## src/rtl/ac97_frame_receiver.sv

```systemverilog
// ac97_frame_receiver
// Receive side of the AC'97 link. It deserialises SDATA_IN from the codec and
// recovers three things: the codec-ready flag from the tag, the register
// read-back address and data from slots 1 and 2, and the 20-bit left/right
// capture samples from slots 3 and 4. It also checks SYNC framing.
//
// Frame bit n is the SDATA_IN sample taken while the bit counter equals n.
// A sync rising edge always makes the current cycle bit 0 of a new frame.
// That holds whether the edge comes from IDLE, at the normal 255->0 wrap, or
// early in the middle of a frame. All outputs are registered.

module ac97_frame_receiver (
    input  logic        ac97_bitclk,
    input  logic        reset_n,
    input  logic        ac97_sync,
    input  logic        ac97_sdata_in,
    output logic        codec_ready,
    output logic [9:0]  slot_req,
    output logic [6:0]  status_addr,
    output logic [15:0] status_data,
    output logic        status_valid,
    output logic [19:0] pcm_left,
    output logic [19:0] pcm_right,
    output logic        pcm_valid,
    output logic        frame_error
);

    localparam logic [0:0] ST_IDLE = 1'b0;
    localparam logic [0:0] ST_RUN  = 1'b1;

    // Frame bit positions where the decoder acts on the just-completed word.
    localparam logic [7:0] BC_TAG_END   = 8'd15;
    localparam logic [7:0] BC_SLOT1_END = 8'd35;
    localparam logic [7:0] BC_SLOT2_END = 8'd55;
    localparam logic [7:0] BC_SLOT3_END = 8'd75;
    localparam logic [7:0] BC_SLOT4_END = 8'd95;
    localparam logic [7:0] BC_SYNC_LEN  = 8'd16;

    // Framing state
    logic [0:0]  state_q, state_d;
    logic [7:0]  bc_q, bc_d;
    logic        sync_q, sync_d;
    logic        err_seen_q, err_seen_d;

    // Data path: 19 stored bits plus the live input form the 20-bit word
    logic [18:0] shift_q, shift_d;
    logic [3:0]  gate_q, gate_d;        // tag[14:11]: slot 1..4 valid flags
    logic [6:0]  slot1_addr_q, slot1_addr_d;
    logic [9:0]  slot1_req_q, slot1_req_d;
    logic [19:0] slot3_q, slot3_d;

    // Output registers
    logic        codec_ready_q, codec_ready_d;
    logic [9:0]  slot_req_q, slot_req_d;
    logic [6:0]  status_addr_q, status_addr_d;
    logic [15:0] status_data_q, status_data_d;
    logic        status_valid_q, status_valid_d;
    logic [19:0] pcm_left_q, pcm_left_d;
    logic [19:0] pcm_right_q, pcm_right_d;
    logic        pcm_valid_q, pcm_valid_d;
    logic        frame_error_q, frame_error_d;

    // Combinational decode of the current cycle
    logic        sync_rise;
    logic        in_run;
    logic        resync;
    logic        missing_sync;
    logic        active;
    logic [7:0]  cur_bc;
    logic        sync_expect;
    logic        seen_eff;
    logic        sync_viol;
    logic [19:0] slot_word;

    // Classify this cycle: frame start, early resync, missing sync or plain bit
    always_comb begin
        sync_rise    = ac97_sync & ~sync_q;
        in_run       = (state_q == ST_RUN);
        // A rising edge in RUN while bc is not 0 means the previous frame was
        // cut short. bc reads 0 in RUN only after the 255->0 wrap.
        resync       = sync_rise & in_run & (bc_q != 8'd0);
        missing_sync = in_run & ~sync_rise & (bc_q == 8'd0);
        active       = sync_rise | (in_run & ~missing_sync);
        cur_bc       = sync_rise ? 8'd0 : bc_q;
        sync_expect  = (cur_bc < BC_SYNC_LEN);
        // The error-seen flag belongs to the previous frame on a start cycle.
        seen_eff     = sync_rise ? 1'b0 : err_seen_q;
        sync_viol    = active & (ac97_sync != sync_expect) & ~seen_eff;
        slot_word    = {shift_q, ac97_sdata_in};
    end

    // Next-state logic for framing, slot capture and outputs
    always_comb begin
        state_d        = state_q;
        bc_d           = bc_q;
        sync_d         = ac97_sync;
        err_seen_d     = err_seen_q;
        shift_d        = {shift_q[17:0], ac97_sdata_in};
        gate_d         = gate_q;
        slot1_addr_d   = slot1_addr_q;
        slot1_req_d    = slot1_req_q;
        slot3_d        = slot3_q;
        codec_ready_d  = codec_ready_q;
        slot_req_d     = slot_req_q;
        status_addr_d  = status_addr_q;
        status_data_d  = status_data_q;
        status_valid_d = 1'b0;
        pcm_left_d     = pcm_left_q;
        pcm_right_d    = pcm_right_q;
        pcm_valid_d    = 1'b0;
        frame_error_d  = resync | missing_sync | sync_viol;

        if (sync_rise) begin
            state_d = ST_RUN;
        end else if (missing_sync) begin
            state_d = ST_IDLE;
        end

        if (active) begin
            bc_d       = cur_bc + 8'd1;
            err_seen_d = seen_eff | sync_viol;
        end else begin
            bc_d       = 8'd0;
            err_seen_d = 1'b0;
        end

        if (missing_sync) begin
            codec_ready_d = 1'b0;
        end

        if (active) begin
            case (cur_bc)
                BC_TAG_END: begin
                    codec_ready_d = slot_word[15];
                    gate_d        = slot_word[14:11];
                end
                BC_SLOT1_END: begin
                    slot1_addr_d = slot_word[18:12];
                    slot1_req_d  = slot_word[11:2];
                end
                BC_SLOT2_END: begin
                    if (gate_q[3] && gate_q[2]) begin
                        status_addr_d  = slot1_addr_q;
                        slot_req_d     = slot1_req_q;
                        status_data_d  = slot_word[19:4];
                        status_valid_d = 1'b1;
                    end
                end
                BC_SLOT3_END: begin
                    slot3_d = slot_word;
                end
                BC_SLOT4_END: begin
                    if (gate_q[1] && gate_q[0]) begin
                        pcm_left_d  = slot3_q;
                        pcm_right_d = slot_word;
                        pcm_valid_d = 1'b1;
                    end
                end
                default: begin
                end
            endcase
        end
    end

    // State and output registers with asynchronous active-low reset
    always_ff @(posedge ac97_bitclk or negedge reset_n) begin
        if (!reset_n) begin
            state_q        <= ST_IDLE;
            bc_q           <= 8'd0;
            sync_q         <= 1'b0;
            err_seen_q     <= 1'b0;
            shift_q        <= 19'd0;
            gate_q         <= 4'd0;
            slot1_addr_q   <= 7'd0;
            slot1_req_q    <= 10'd0;
            slot3_q        <= 20'd0;
            codec_ready_q  <= 1'b0;
            slot_req_q     <= 10'd0;
            status_addr_q  <= 7'd0;
            status_data_q  <= 16'd0;
            status_valid_q <= 1'b0;
            pcm_left_q     <= 20'd0;
            pcm_right_q    <= 20'd0;
            pcm_valid_q    <= 1'b0;
            frame_error_q  <= 1'b0;
        end else begin
            state_q        <= state_d;
            bc_q           <= bc_d;
            sync_q         <= sync_d;
            err_seen_q     <= err_seen_d;
            shift_q        <= shift_d;
            gate_q         <= gate_d;
            slot1_addr_q   <= slot1_addr_d;
            slot1_req_q    <= slot1_req_d;
            slot3_q        <= slot3_d;
            codec_ready_q  <= codec_ready_d;
            slot_req_q     <= slot_req_d;
            status_addr_q  <= status_addr_d;
            status_data_q  <= status_data_d;
            status_valid_q <= status_valid_d;
            pcm_left_q     <= pcm_left_d;
            pcm_right_q    <= pcm_right_d;
            pcm_valid_q    <= pcm_valid_d;
            frame_error_q  <= frame_error_d;
        end
    end

    assign codec_ready  = codec_ready_q;
    assign slot_req     = slot_req_q;
    assign status_addr  = status_addr_q;
    assign status_data  = status_data_q;
    assign status_valid = status_valid_q;
    assign pcm_left     = pcm_left_q;
    assign pcm_right    = pcm_right_q;
    assign pcm_valid    = pcm_valid_q;
    assign frame_error  = frame_error_q;

endmodule

```

## config.mk

```make
export PLATFORM = asap7
export DESIGN_NAME = ac97_frame_receiver
export DESIGN_NICKNAME = d
export VERILOG_FILES = /design/src/rtl/ac97_frame_receiver.sv
export SDC_FILE = /design/constraint.sdc
export NUM_CORES = 1
export LEC_CHECK = 0
export ABC_AREA = 1
export BUFFER_PORTS_ARGS = -buffer_cell BUFx2_ASAP7_75t_R
export CAP_MARGIN = 10
export CORE_ASPECT_RATIO = 2
export CORE_MARGIN = 1
export CORE_UTILIZATION = 30
export CORNER = WC
export DETAILED_ROUTE_END_ITERATION = 7
export GPL_ROUTABILITY_DRIVEN = 0
export GPL_TIMING_DRIVEN = 0
export MAX_ROUTING_LAYER = M5
export PLACE_DENSITY = 0.52
export SYNTH_ARGS = -nofsm -noshare
export SYNTH_HDL_FRONTEND = slang
export SYNTH_SLANG_ARGS = --single-unit
export TNS_END_PERCENT = 1
```

## constraint.sdc

```tcl
# times in ps, capacitances in fF
create_clock -name ac97_bitclk -period 1160 [get_ports ac97_bitclk]
set_input_delay 58 -clock ac97_bitclk [delete_from_list [all_inputs] [get_ports ac97_bitclk]]
set_output_delay 58 -clock ac97_bitclk [all_outputs]
set_load 2 [all_outputs]
```

==> results.txt, run 1 <==
For this block, the via count after detailed routing is 6381. The largest vdd supply drop is 0.8500 mV. Among cell families on the critical path, the largest total delay comes from simple AND/OR/NAND/NOR gates. Static timing analysis puts the maximum clock frequency at 1.962 GHz. The number of global-route vias before repair came out at 6018. The count of synthesis-stage warnings from yosys came out at 1.

In this run the standard cell core region covers 337.3 sq um. In this run, CTS created clock tree buffers numbering 17. During I/O placement, the number of pins put on the boundary was 81.

The ratio of final minimum period to clock period came out at 43.94%. Leaving out fill and tap cells, the most frequent cell in the layout is OAI21x1_ASAP7_75t_R. The largest net degree at the start of global routing is 63. The run finished with clean final reports. The final net count is 924.

The clock tree from TritonCTS is done. The final setup TNS is 0 ps. The global-route wire length before repair came out at 3520 um.

The clock-pin slew on the worst setup and hold paths came out at 19 ps. The count of nets left with antenna violations after detail routing is 0. The insertion delay to the later sink of the worst-skew pair is 115 ps.

The total track usage is 8.867%. Headroom to the max-slew limit came out at 35.67%. The signal arrival time at the worst endpoint came out at 582 ps. In this run the critical register-to-register path is launched from bc_q[2]$_DFF_PN0_. The number of flip-flops and latches in the synthesized netlist is 148. The library cells used most frequently in the layout, excluding fill and tap cells, are OAI21x1_ASAP7_75t_R (233), INVx1_ASAP7_75t_R (151), DFFASRHQNx1_ASAP7_75t_R (148), TIEHIx1_ASAP7_75t_R (148), BUFx2_ASAP7_75t_R (126). The post-CTS setup buffer count came out at 0. The number of buffers and inverters on the critical path came out at 2. The required time of the critical path came out at 1233 ps.

The largest buffer count on any clock path is 2. Clock tree synthesis selected as its root buffer the cell BUFx8_ASAP7_75t_R. The path category of the worst min-delay check is in -> async. In this run the most used layer during global routing was M3. The post-layout instance area is 128.7 sq um.

For this design the static power due to leakage is 1399 nW. At the pin with the least slew margin, the transition time is 205.9 ps. The starting DRC count in detailed routing is 107. The number of search-and-repair iterations in the first detailed-routing pass is 3. The total inserted antenna cells came out at 0.

The total number of placement rows is 96. On the critical path, the stage with the largest delay is an instance of DFFASRHQNx1_ASAP7_75t_R. The critical path endpoint category is a flip-flop. The post-detailed-placement cell area is 121.3 sq um. The share of layout cells above drive strength 1 came out at 21.11%. Setup repair after global routing left no endpoint under its margin. The signed area change from the synthesized netlist to the final layout came out at 25.63%.

The number of failing setup endpoints in the final timing report is 0. The die width is 15.07 um. The worst setup skew after layout is 11.48 ps. After detailed routing, the number of vias per cell comes to 5.672.

The number of max-capacitance violations reported is 0. For this run the aggregate overflow at the end of global routing stands at 0. For this run, the register share of the synthesized area comes to 54.77%. After detailed routing, the average wire length per cell comes to 2.004 um. The gate count after technology mapping came out at 663. STA classifies the critical path startpoint as a flip-flop. For this run, global-route usage on M2 was measured as 13.57%. The number of max-slew violations in the final report is 0. The clock net in this run drives a total of 148 sinks.

The count of H-tree levels built during CTS is 4. The cell repeated most along the worst path is NAND2x1_ASAP7_75t_R. In this run the cell area of the synthesized design comes to 102.4 sq um. The ratio of total power to cell area is 1796 nW/um^2. The global routing usage on M3 came out at 15.16%.

The starting utilization of the core area came out at 30.37%. The total half-perimeter wirelength after legalization and detailed placement came out at 1722 um. A synthesized cell averages 0.1545 sq um. During placement, the flow inserted port buffers numbering 80. The total count of hold-check failures in the final report came out at 0. Tracing the worst setup path back leads to its startpoint at bc_q[2]$_DFF_PN0_. The M4 routing resource usage after global routing is 1.796%. The delay of the slowest cell on the worst path is 123 ps. The critical path goes through NAND2x1, NOR2x1, AOI21x1, NAND2x2, INVx2, NAND2x1, BUFx3, OAI21x1. The DRC violations left came out at 0. Along the worst path, the maximum fanout reaches 10. Subtracting the final worst setup slack from the clock period gives 509.8 ps. The area enclosed by the die boundary is 423.8 sq um. The number of different library cells used by synthesis comes to 25.

The type of the worst setup path is reg -> reg. The die span in y is 28.13 um. The post-detailed-routing wire length came out at 2254 um.
==> power breakdown <==
part / total, W / internal [W] / switching [W]
clock: 0.000140 / 0.0000870 / 0.0000533
sequential: 0.0000715 / 0.0000703 / 0.000000914
combinational: 0.0000193 / 0.00000398 / 0.0000143
total: 0.000231 / 0.000161 / 0.0000685
==> registers in the layout, summed over array words and instances (netlist names) <==
name / cells
frame_error: 1
slot_req: 10
slot3_q: 20
status_data: 16
pcm_right: 20
sync_q: 1
err_seen_q: 1
status_addr: 7
codec_ready: 1
pcm_valid: 1
slot1_req_q: 10
shift_q: 19
gate_q: 4
in_run: 1
status_valid: 1
bc_q: 8
pcm_left: 20
slot1_addr_q: 7
==> layer usage <==
layer	vias up	wire length [um]
M1	2422	-
M2	3668	793
M3	236	1262
M4	55	116
M5	0	82
M6	0	0
M7	-	0
==> area by class of cell <==
cell class | instances | area (sq um)
plain buffers | 52 | 4.257
flip-flops and latches | 148 | 56.10
repair buffers | 91 | 7.465
clock buffers | 21 | 5.832
multi-input cells | 306 | 35.12
tie cells | 148 | 6.474
well taps | 192 | 5.599
inverters | 156 | 6.911
fillers | 1743 | 208.6
clock inverters | 11 | 0.9331
==> cells by family after synthesis <==
group / share of synthesized area [%]
flops: 54.77
simple gates: 5.821
other cells: 0.04270
xor+xnor: 0.1566
compound gates: 28.31
buf+inv: 10.90
==> per-stage QoR <==
step	worst slack [ps]	utilization, %	power [W]	std cells	hold slack, ps
6_report	650.2	38.15	0.0002312	1125	17.20
3_3_place_gp	600.7	35.66	0.00009118	1082	67.08
5_1_grt	624.2	38.15	0.0002391	1125	13.32
2_1_floorplan	707.4	-	0.00008574	810	29.75
3_5_place_dp	652.2	35.95	0.00009198	1084	68.21
4_1_cts	644.3	38.15	0.0002343	1125	17.09
==> what timing repair did <==
action / 4_1_cts / 5_1_grt
hold endpoints to repair: 34 / 0
hold buffers: 9 / 0
resized for setup: 0 / 0
==> final timing paths <==
kind | cells after the start | to | slack [ps]
setup / recovery | 8 | pcm_right[2]$_DFFE_PN0P_ | 650
hold / removal | 4 | slot_req[4]$_DFFE_PN0P_ | 17
setup reg to reg | 8 | pcm_right[2]$_DFFE_PN0P_ | 650
hold reg to reg | 1 | pcm_left[0]$_DFFE_PN0P_ | 73
max in group asynchronous | 5 | pcm_right[15]$_DFFE_PN0P_ | 998
min in group ac97_bitclk | 4 | sync_q$_DFF_PN0_ | 25
==> synth_stat cells <==
cell	instances	area (sq um)
OR3x1_ASAP7_75t_R	1	0.08748
AOI211x1_ASAP7_75t_R	1	0.1750
BUFx3_ASAP7_75t_R	11	0.9623
INVx3_ASAP7_75t_R	1	0.07290
AOI21x1_ASAP7_75t_R	11	1.283
INVx1_ASAP7_75t_R	151	6.605
INVx2_ASAP7_75t_R	4	0.2333
BUFx2_ASAP7_75t_R	36	2.624
NOR2x2_ASAP7_75t_R	1	0.1458
NAND2x1_ASAP7_75t_R	12	1.050
AND2x2_ASAP7_75t_R	6	0.5249
NOR3x1_ASAP7_75t_R	1	0.1604
XOR2x2_ASAP7_75t_R	1	0.1604
DFFASRHQNx1_ASAP7_75t_R	148	56.10
OAI21x1_ASAP7_75t_R	233	27.18
BUFx4f_ASAP7_75t_R	2	0.2333
NOR2x1_ASAP7_75t_R	14	1.225
AND3x1_ASAP7_75t_R	5	0.4374
AO21x1_ASAP7_75t_R	3	0.2624
NAND2x2_ASAP7_75t_R	6	0.8748
OR2x2_ASAP7_75t_R	2	0.1750
BUFx6f_ASAP7_75t_R	3	0.4374
OA21x2_ASAP7_75t_R	1	0.1021
NAND3x1_ASAP7_75t_R	8	1.283
TIEHIx1_ASAP7_75t_R	1	0.04374
==> tightest hold or removal path: stages <==
cell	delay (ps)
BUFx2_ASAP7_75t_R	19
BUFx2_ASAP7_75t_R	23
BUFx8_ASAP7_75t_R	31
BUFx24_ASAP7_75t_R	39
No activity file was read; power rests on OpenSTA's default activity.
==> inputs of run 2 (changes only) <==
clock period = 510 ps   (was 1160 ps; I/O delays follow)
==> run 2 against run 1 <==
Compared with the run above:
- clock-buffer cell count stayed put
- utilization is 0.13 points higher
- largest cell class unchanged
- sequential share of layout area is 0.15 points lower
- worst setup slack worse by 620 ps
==> results.txt, run 2 (same netlist as run 1, synthesis figures left out) <==
The maximum net fanout on the critical path was 10 (unchanged). The post-detailed-placement cell area is 121.3 sq um (unchanged). The type of the worst setup path is reg -> reg (unchanged). The number of buffers and inverters on the critical path is 3 (was 2).

The starting DRC count in detailed routing is 103 (was 107). The critical path endpoint category is a flip-flop (unchanged). The wire length per cell after detailed routing is 1.996 um (was 2.004 um).

The signal arrival time at the worst endpoint is 558 ps (was 582 ps). The startpoint type of the worst setup path was a flip-flop (unchanged). The count of H-tree levels built during CTS came out at 4 (unchanged). The count of nets left with antenna violations after detail routing came out at 0 (unchanged).

The area enclosed by the die boundary is 423.8 sq um (unchanged). The total number of placement rows came to 96 (unchanged). The path category of the worst min-delay check was in -> async (unchanged).

The number of max-slew violations in the final report is 0 (unchanged). The fraction of power spent switching nets was 29.74% (was 29.65%). The clock buffer count from CTS is 17 (unchanged). The required time of the critical path is 584 ps (was 1233 ps). The total core area came out at 337.3 sq um (unchanged). The insertion delay to the later sink of the worst-skew pair was 115 ps (about the same). The starting utilization of the core area is 30.37% (unchanged). The clock network fraction of total power is 60.9% (was 60.7%). The static leakage came out at 1408 nW (was 1399 nW). The number of cells traversed by the worst register-to-register path is 9 (was 8).

The total track usage came out at 8.890% (was 8.867%). The die width came out at 15.07 um (unchanged). The clock-pin slew on the worst setup and hold paths was 19 ps (about the same). The post-detailed-route via-to-cell ratio was 5.661 (was 5.672). The total half-perimeter wirelength after legalization and detailed placement came out at 1722 um (unchanged). The number of max-capacitance violations reported is 0 (unchanged). The launch point of the worst reg-to-reg path is bc_q[3]$_DFF_PN0_ (was bc_q[2]$_DFF_PN0_). The clock tree from TritonCTS was done (unchanged). The gate family responsible for the most delay along the worst path is simple AND/OR/NAND/NOR gates (unchanged).

The overall power of the completed layout came out at 0.0005243 W (was 0.0002312 W). The number of top-level pins came out at 81 (unchanged). The number of failing setup endpoints in the final timing report is 0 (unchanged). The ratio of total power to cell area is 4060 nW/um^2 (was 1796 nW/um^2). The total count of hold-check failures in the final report came to 0 (unchanged). The worst max-slew margin expressed relative to the limit came to 36.07% (was 35.67%). The total inserted antenna cells came out at 0 (unchanged). The final net count is 930 (was 924). The worst reg-to-reg setup slack is 26 ps (was 650 ps).

The share of layout cells above drive strength 1 was 21.62% (was 21.11%). The post-route core utilization came to 38.28% (was 38.15%). The number of global-route vias before repair is 6041 (was 6018). The internal power consumption is 0.0003670 W (was 0.0001612 W).

Commonest cells after routing, fill and taps aside: OAI21x1_ASAP7_75t_R (233), INVx1_ASAP7_75t_R (151), DFFASRHQNx1_ASAP7_75t_R (148), TIEHIx1_ASAP7_75t_R (148), BUFx2_ASAP7_75t_R (132) (was OAI21x1_ASAP7_75t_R (233), INVx1_ASAP7_75t_R (151), DFFASRHQNx1_ASAP7_75t_R (148), TIEHIx1_ASAP7_75t_R (148), BUFx2_ASAP7_75t_R (126)). Unrepaired setup endpoints after global routing: no (unchanged). The fmax is 2.065 GHz (was 1.962 GHz). The signed area change from the synthesized netlist to the final layout came to 26.06% (was 25.63%).

The number of buffers inserted by port buffering is 80 (unchanged). The clock sink count is 148 (unchanged). The global-route wire length before repair came out at 3530 um (was 3520 um). The net switching component of the power came out at 0.0001559 W (was 0.00006854 W). The actual transition at the worst max-transition pin is 204.6 ps (was 205.9 ps). The post-layout instance area came to 129.1 sq um (was 128.7 sq um). The cell repeated most along the worst path is BUFx6f_ASAP7_75t_R (was NAND2x1_ASAP7_75t_R).

The endpoint of the worst-slack reg-to-reg timing path is slot1_addr_q[0]$_DFFE_PN0P_ (was pcm_right[2]$_DFFE_PN0P_). The delay of the slowest cell on the worst path came out at 108 ps (was 123 ps). The number of search-and-repair iterations in the first detailed-routing pass came out at 3 (unchanged). The final setup TNS is 0 ps (unchanged). The cell with the biggest individual delay on the critical path is DFFASRHQNx1_ASAP7_75t_R (unchanged). The largest net degree at the start of global routing came to 63 (unchanged). The leading cell type in the layout, fill and taps excluded was OAI21x1_ASAP7_75t_R (unchanged).

Series of cell instances along the critical path: NAND2x1, NOR2x1, NAND2x2, AOI21x1, BUFx6f, OR2x2, BUFx6f, BUFx6f, OAI21x1 (was NAND2x1, NOR2x1, AOI21x1, NAND2x2, INVx2, NAND2x1, BUFx3, OAI21x1). The shortest period the worst path allows came out at 484.2 ps (was 509.8 ps). The DRC violations left came out at 0 (unchanged). The part of the power in registers is 30.9% (about the same). The worst setup skew after layout was 11.47 ps (was 11.48 ps). Run status: complete, no violations (unchanged).

The via count of the routed design came out at 6403 (was 6381). The CTS root buffer is BUFx8_ASAP7_75t_R (unchanged). The largest buffer count on any clock path came out at 2 (unchanged). The total overflow reported by the global router was 0 (unchanged).

The ratio of final minimum period to clock period is 94.93% (was 43.94%). The die span in y was 28.13 um (unchanged). The share of power burned in combinational logic is 8.2% (was 8.3%). The largest vdd supply drop came out at 1.927 mV (was 0.8500 mV). The count of instances resized after the clock tree is built is 0 (unchanged). The post-detailed-routing wire length came out at 2258 um (was 2254 um).
## run 2: cell count changes in the layout (fill, tap and decap cells not counted), sizes merged
| cell | change |
|---|---|
| BUF | +6 |
## run 2: area by class of cell
| class | count | area, sq um |
|---|---|---|
| Fill cell | 1746 | 208.2 |
| Inverter | 156 | 6.911 |
| Buffer | 52 | 4.257 |
| Multi-Input combinational cell | 306 | 35.12 |
| Sequential cell | 148 | 56.10 |
| Tie cell | 148 | 6.474 |
| Clock buffer | 21 | 5.832 |
| Timing Repair Buffer | 97 | 7.902 |
| Tap cell | 192 | 5.599 |
| Clock inverter | 11 | 0.9331 |
## run 2: layer usage
| layer | global-route usage (%) | wire length, um | vias to the layer above |
|---|---|---|---|
| M1 | - | - | 2434 |
| M2 | 13.59 | 793 | 3686 |
| M3 | 15.21 | 1263 | 226 |
| M4 | 1.796 | 118 | 57 |
| M5 | 2.409 | 83 | 0 |
| M6 | - | 0 | 0 |
| M7 | - | 0 | - |
## run 2: through the flow
stage          cells  setup slack (ps)  hold slack (ps)
2_1_floorplan    810             57.42           -2.748
3_3_place_gp    1082            -16.77            34.58
3_5_place_dp    1084             2.233            35.71
4_1_cts         1129             2.475            6.910
5_1_grt         1131             1.205            8.213
6_report        1131             25.83            8.028
## run 2: worst reg2reg max path, delay by kind of cell, from the launching register on
family                 cells  stage delay [ps]
AO/OA/AOI/OAI              2               58
buffers and inverters      3              113
flip-flops                 1              108
AND/OR/NAND/NOR            4              164
## run 2: power groups by stage
stage | clock (W) | sequential (W) | combinational [W]
finish | 0.000319 | 0.000162 | 0.0000429
global route | 0.000334 | 0.000162 | 0.0000459
CTS | 0.000326 | 0.000162 | 0.0000435
global placement | 0 | 0.000166 | 0.0000402
detailed placement | 0 | 0.000165 | 0.0000422
floorplan | 0 | 0.000165 | 0.0000284
## run 2: what timing repair did
item	in CTS	in global routing
hold buffers	12	0
pin swaps	0	2
setup buffers	1	2
hold endpoints to repair	90	0
setup endpoints to repair	20	40
## run 2: how the worst max path moves through the flow
stage / cells past startpoint / slack (ps) / startpoint / endpoint
2_1_floorplan: 9 / 57 / bc_q[2]$_DFF_PN0_ / slot1_addr_q[0]$_DFFE_PN0P_
3_3_place_gp: 1 / -17 / reset_n / pcm_left[16]$_DFFE_PN0P_
5_1_grt: 8 / 1 / bc_q[2]$_DFF_PN0_ / pcm_right[2]$_DFFE_PN0P_
3_5_place_dp: 8 / 2 / bc_q[2]$_DFF_PN0_ / pcm_right[3]$_DFFE_PN0P_
4_1_cts: 8 / 2 / bc_q[6]$_DFF_PN0_ / pcm_right[2]$_DFFE_PN0P_
6_report: 9 / 26 / bc_q[3]$_DFF_PN0_ / slot1_addr_q[0]$_DFFE_PN0P_
==> inputs of run 3 (changes only) <==
CORE_UTILIZATION = 50   (was 30)
PLACE_DENSITY = 0.75   (was 0.52)
==> run 3 against run 2 <==
Compared with the run above:
- worst hold slack lost 1.8 ps
- clock skew shrank 1.9 ps
- via count grew 0.73%
- sequential power is essentially flat
- critical path depth shrank 1
- final area shrank 2.3%
- combinational power is essentially flat
- worst setup slack lost 6.8 ps
==> results.txt, run 3 (same netlist as run 1, synthesis figures left out) <==
The launch point of the worst reg-to-reg path was bc_q[6]$_DFF_PN0_ (was bc_q[3]$_DFF_PN0_). The number of max-capacitance violations reported came out at 0 (unchanged). The clock network fraction of total power was 54.8% (was 60.9%).

The cell with the biggest individual delay on the critical path is DFFASRHQNx1_ASAP7_75t_R (unchanged). The static leakage was 1367 nW (was 1408 nW). The required time of the critical path came out at 597 ps (was 584 ps).

The post-route core utilization is 62.90% (was 38.28%). The net switching component of the power is 0.0001402 W (was 0.0001559 W). Run status: complete, no violations (unchanged). The total number of placement rows came out at 74 (was 96). The CTS root buffer was BUFx4_ASAP7_75t_R (was BUFx8_ASAP7_75t_R). The final setup TNS came out at 0 ps (unchanged). The filler-free cell count of the finished design came out at 1087 (was 1131). The share of power burned in combinational logic came to 9.5% (was 8.2%).

The startpoint identified for the worst hold timing path is ac97_sync. The number of buffers and inverters on the critical path came to 2 (was 3). The largest buffer count on any clock path is 2 (unchanged). The shortest period the worst path allows is 490.9 ps (was 484.2 ps).

The total core area is 200.7 sq um (was 337.3 sq um). The number of cells traversed by the worst register-to-register path came out at 8 (was 9). The count of H-tree levels built during CTS is 4 (unchanged). The endpoint of the worst-slack reg-to-reg timing path is pcm_right[2]$_DFFE_PN0P_ (was slot1_addr_q[0]$_DFFE_PN0P_). The clock tree from TritonCTS is done (unchanged).

The internal power consumption is 0.0003114 W (was 0.0003670 W). The final net count is 930 (unchanged). The ratio of final minimum period to clock period is 96.26% (was 94.93%).

The area of the multi-input gates came out at 35.12 sq um (unchanged). The cell repeated most along the worst path is NAND2x2_ASAP7_75t_R (was BUFx6f_ASAP7_75t_R). The post-placement cell count is 1040 (was 1084). Commonest cells after routing, fill and taps aside: OAI21x1_ASAP7_75t_R (233), INVx1_ASAP7_75t_R (151), DFFASRHQNx1_ASAP7_75t_R (148), TIEHIx1_ASAP7_75t_R (148), BUFx2_ASAP7_75t_R (130) (was OAI21x1_ASAP7_75t_R (233), INVx1_ASAP7_75t_R (151), DFFASRHQNx1_ASAP7_75t_R (148), TIEHIx1_ASAP7_75t_R (148), BUFx2_ASAP7_75t_R (132)).

The number of search-and-repair iterations in the first detailed-routing pass came to 4 (was 3). The delay of the slowest cell on the worst path came out at 116 ps (was 108 ps). The ratio of total power to cell area came out at 3589 nW/um^2 (was 4060 nW/um^2). The largest vdd supply drop came out at 2.239 mV (was 1.927 mV). The footprint of the flip-flops and latches is 56.10 sq um (unchanged). The starting utilization of the core area is 51.05% (was 30.37%). The die span in y is 22.24 um (was 28.13 um).

The number of max-slew violations in the final report came out at 0 (unchanged). The share of layout cells above drive strength 1 came to 21.62% (unchanged). The leading cell type in the layout, fill and taps excluded is OAI21x1_ASAP7_75t_R (unchanged). The via count of the routed design is 6450 (was 6403). The total half-perimeter wirelength after legalization and detailed placement is 1549 um (was 1722 um). The number of top-level pins came to 81 (unchanged). The path category of the worst min-delay check is in -> reg (was in -> async). The global-route wire length before repair came to 3264 um (was 3530 um).

The count of nets left with antenna violations after detail routing is 0 (unchanged). The number of failing setup endpoints in the final timing report came out at 0 (unchanged). The total overflow reported by the global router came out at 0 (unchanged).

The starting DRC count in detailed routing is 117 (was 103). The actual transition at the worst max-transition pin was 168.0 ps (was 204.6 ps). The total track usage came out at 12.55% (was 8.890%). The largest net degree at the start of global routing came to 53 (was 63). The part of the power in registers came out at 35.7% (was 30.9%). The die width came out at 12.12 um (was 15.07 um). The wire length per cell after detailed routing is 1.856 um (was 1.996 um). The insertion delay to the later sink of the worst-skew pair came to 127 ps (was 115 ps). The worst max-slew margin expressed relative to the limit came out at 47.51% (was 36.07%). The number of buffers inserted by port buffering came out at 80 (unchanged). Unrepaired setup endpoints after global routing: no (unchanged). The number of fill cells in the layout came out at 1127 (was 1746). The clock-pin slew on the worst setup and hold paths came out at 23 ps (was 19 ps). Series of cell instances along the critical path: NAND2x2, NOR2x2, AOI21x1, NAND2x2, INVx2, NAND2x1, BUFx3, OAI21x1 (was NAND2x1, NOR2x1, NAND2x2, AOI21x1, BUFx6f, OR2x2, BUFx6f, BUFx6f, OAI21x1). The post-detailed-routing wire length came out at 2018 um (was 2258 um). The fmax was 2.037 GHz (was 2.065 GHz). The fraction of power spent switching nets is 30.95% (was 29.74%). The signal arrival time at the worst endpoint is 578 ps (was 558 ps).

The gate family responsible for the most delay along the worst path is simple AND/OR/NAND/NOR gates (unchanged). The end of the worst hold path is sync_q$_DFF_PN0_. The signed area change from the synthesized netlist to the final layout was 23.21% (was 26.06%). The post-detailed-route via-to-cell ratio is 5.934 (was 5.661). The type of the worst setup path is reg -> reg (unchanged).

The critical path endpoint category is a flip-flop (unchanged). The clock buffer count from CTS came out at 17 (unchanged). The worst setup skew after layout is 9.547 ps (was 11.47 ps). The number of global-route vias before repair came out at 6237 (was 6041). The startpoint type of the worst setup path is a flip-flop (unchanged). The maximum net fanout on the critical path is 10 (unchanged).

The worst hold path stage count came out at 5. The clock sink count is 148 (unchanged). The total inserted antenna cells came to 0 (unchanged). The worst-case hold slack came to 6.179 ps (was 8.028 ps). The total count of hold-check failures in the final report is 0 (unchanged). The DRC violations left came out at 0 (unchanged). The worst reg-to-reg setup slack is 19 ps (was 26 ps).

The area enclosed by the die boundary came to 269.6 sq um (was 423.8 sq um).
==> run 3: cell types whose count changed in the layout (fill, tap and decap cells not counted), sizes merged <==
cell  before  now
BUF      170  171
INV      167  166
==> run 3: worst max path at each step <==
stage               cells past startpoint              start                          end  slack (ps)
floorplan                               9  bc_q[2]$_DFF_PN0_  slot1_addr_q[0]$_DFFE_PN0P_          57
global placement                        1            reset_n  status_data[12]$_DFFE_PN0P_          16
detailed placement                      8  bc_q[2]$_DFF_PN0_     pcm_right[2]$_DFFE_PN0P_          15
CTS                                     8  bc_q[2]$_DFF_PN0_     pcm_right[2]$_DFFE_PN0P_          10
global route                            8  bc_q[2]$_DFF_PN0_     pcm_right[3]$_DFFE_PN0P_           3
finish                                  8  bc_q[6]$_DFF_PN0_     pcm_right[2]$_DFFE_PN0P_          19
==> run 3: area by class of cell <==
| class | count | area share, % |
|---|---|---|
| buffer | 52 | 3.373 |
| clock buffer | 22 | 3.373 |
| clock inverter | 10 | 0.6584 |
| inverter | 156 | 5.475 |
| multi-input combinational | 306 | 27.83 |
| sequential | 148 | 44.45 |
| tap | 148 | 3.419 |
| tie | 148 | 5.129 |
| timing repair buffer | 97 | 6.295 |
==> run 3: per-stage QoR <==
stage	instance area, sq um	power, W	setup WS [ps]
floorplan	108.9	0.0001937	57.42
global placement	119.0	0.0002048	15.58
detailed placement	120.0	0.0002066	14.90
CTS	126.1	0.0004554	9.981
global route	126.2	0.0004667	3.362
finish	126.2	0.0004530	19.07
==> run 3: worst register-to-register path, stage delays in order, from the launching register on <==
cell                     delay, ps
DFFASRHQNx1_ASAP7_75t_R        116
NAND2x2_ASAP7_75t_R             54
NOR2x2_ASAP7_75t_R              36
AOI21x1_ASAP7_75t_R             43
NAND2x2_ASAP7_75t_R             49
INVx2_ASAP7_75t_R               30
NAND2x1_ASAP7_75t_R             37
BUFx3_ASAP7_75t_R               60
OAI21x1_ASAP7_75t_R             29
==> run 3: layer usage <==
layer | up-vias | wire [um] | GRT usage [%]
M1 | 2434 | - | -
M5 | 0 | 59 | 3.340
M2 | 3671 | 594 | 17.55
M3 | 283 | 1226 | 23.02
M7 | - | 0 | -
M4 | 62 | 136 | 2.337
M6 | 0 | 0 | -
==> run 3: power groups by stage <==
| stage | Sequential [W] | Clock, W | Combinational (W) |
|---|---|---|---|
| after floorplan | 0.000165 | 0 | 0.0000284 |
| after global placement | 0.000166 | 0 | 0.0000391 |
| after detailed placement | 0.000165 | 0 | 0.0000411 |
| after CTS | 0.000162 | 0.000251 | 0.0000426 |
| after global routing | 0.000162 | 0.000259 | 0.0000454 |
| final | 0.000162 | 0.000248 | 0.0000430 |
==> run 3: what timing repair did <==
action                                 4_1_cts  5_1_grt
endpoints found under the hold margin      154        0
hold buffers                                13        0
setup buffers                                0        2
setup endpoints to repair                    0       36
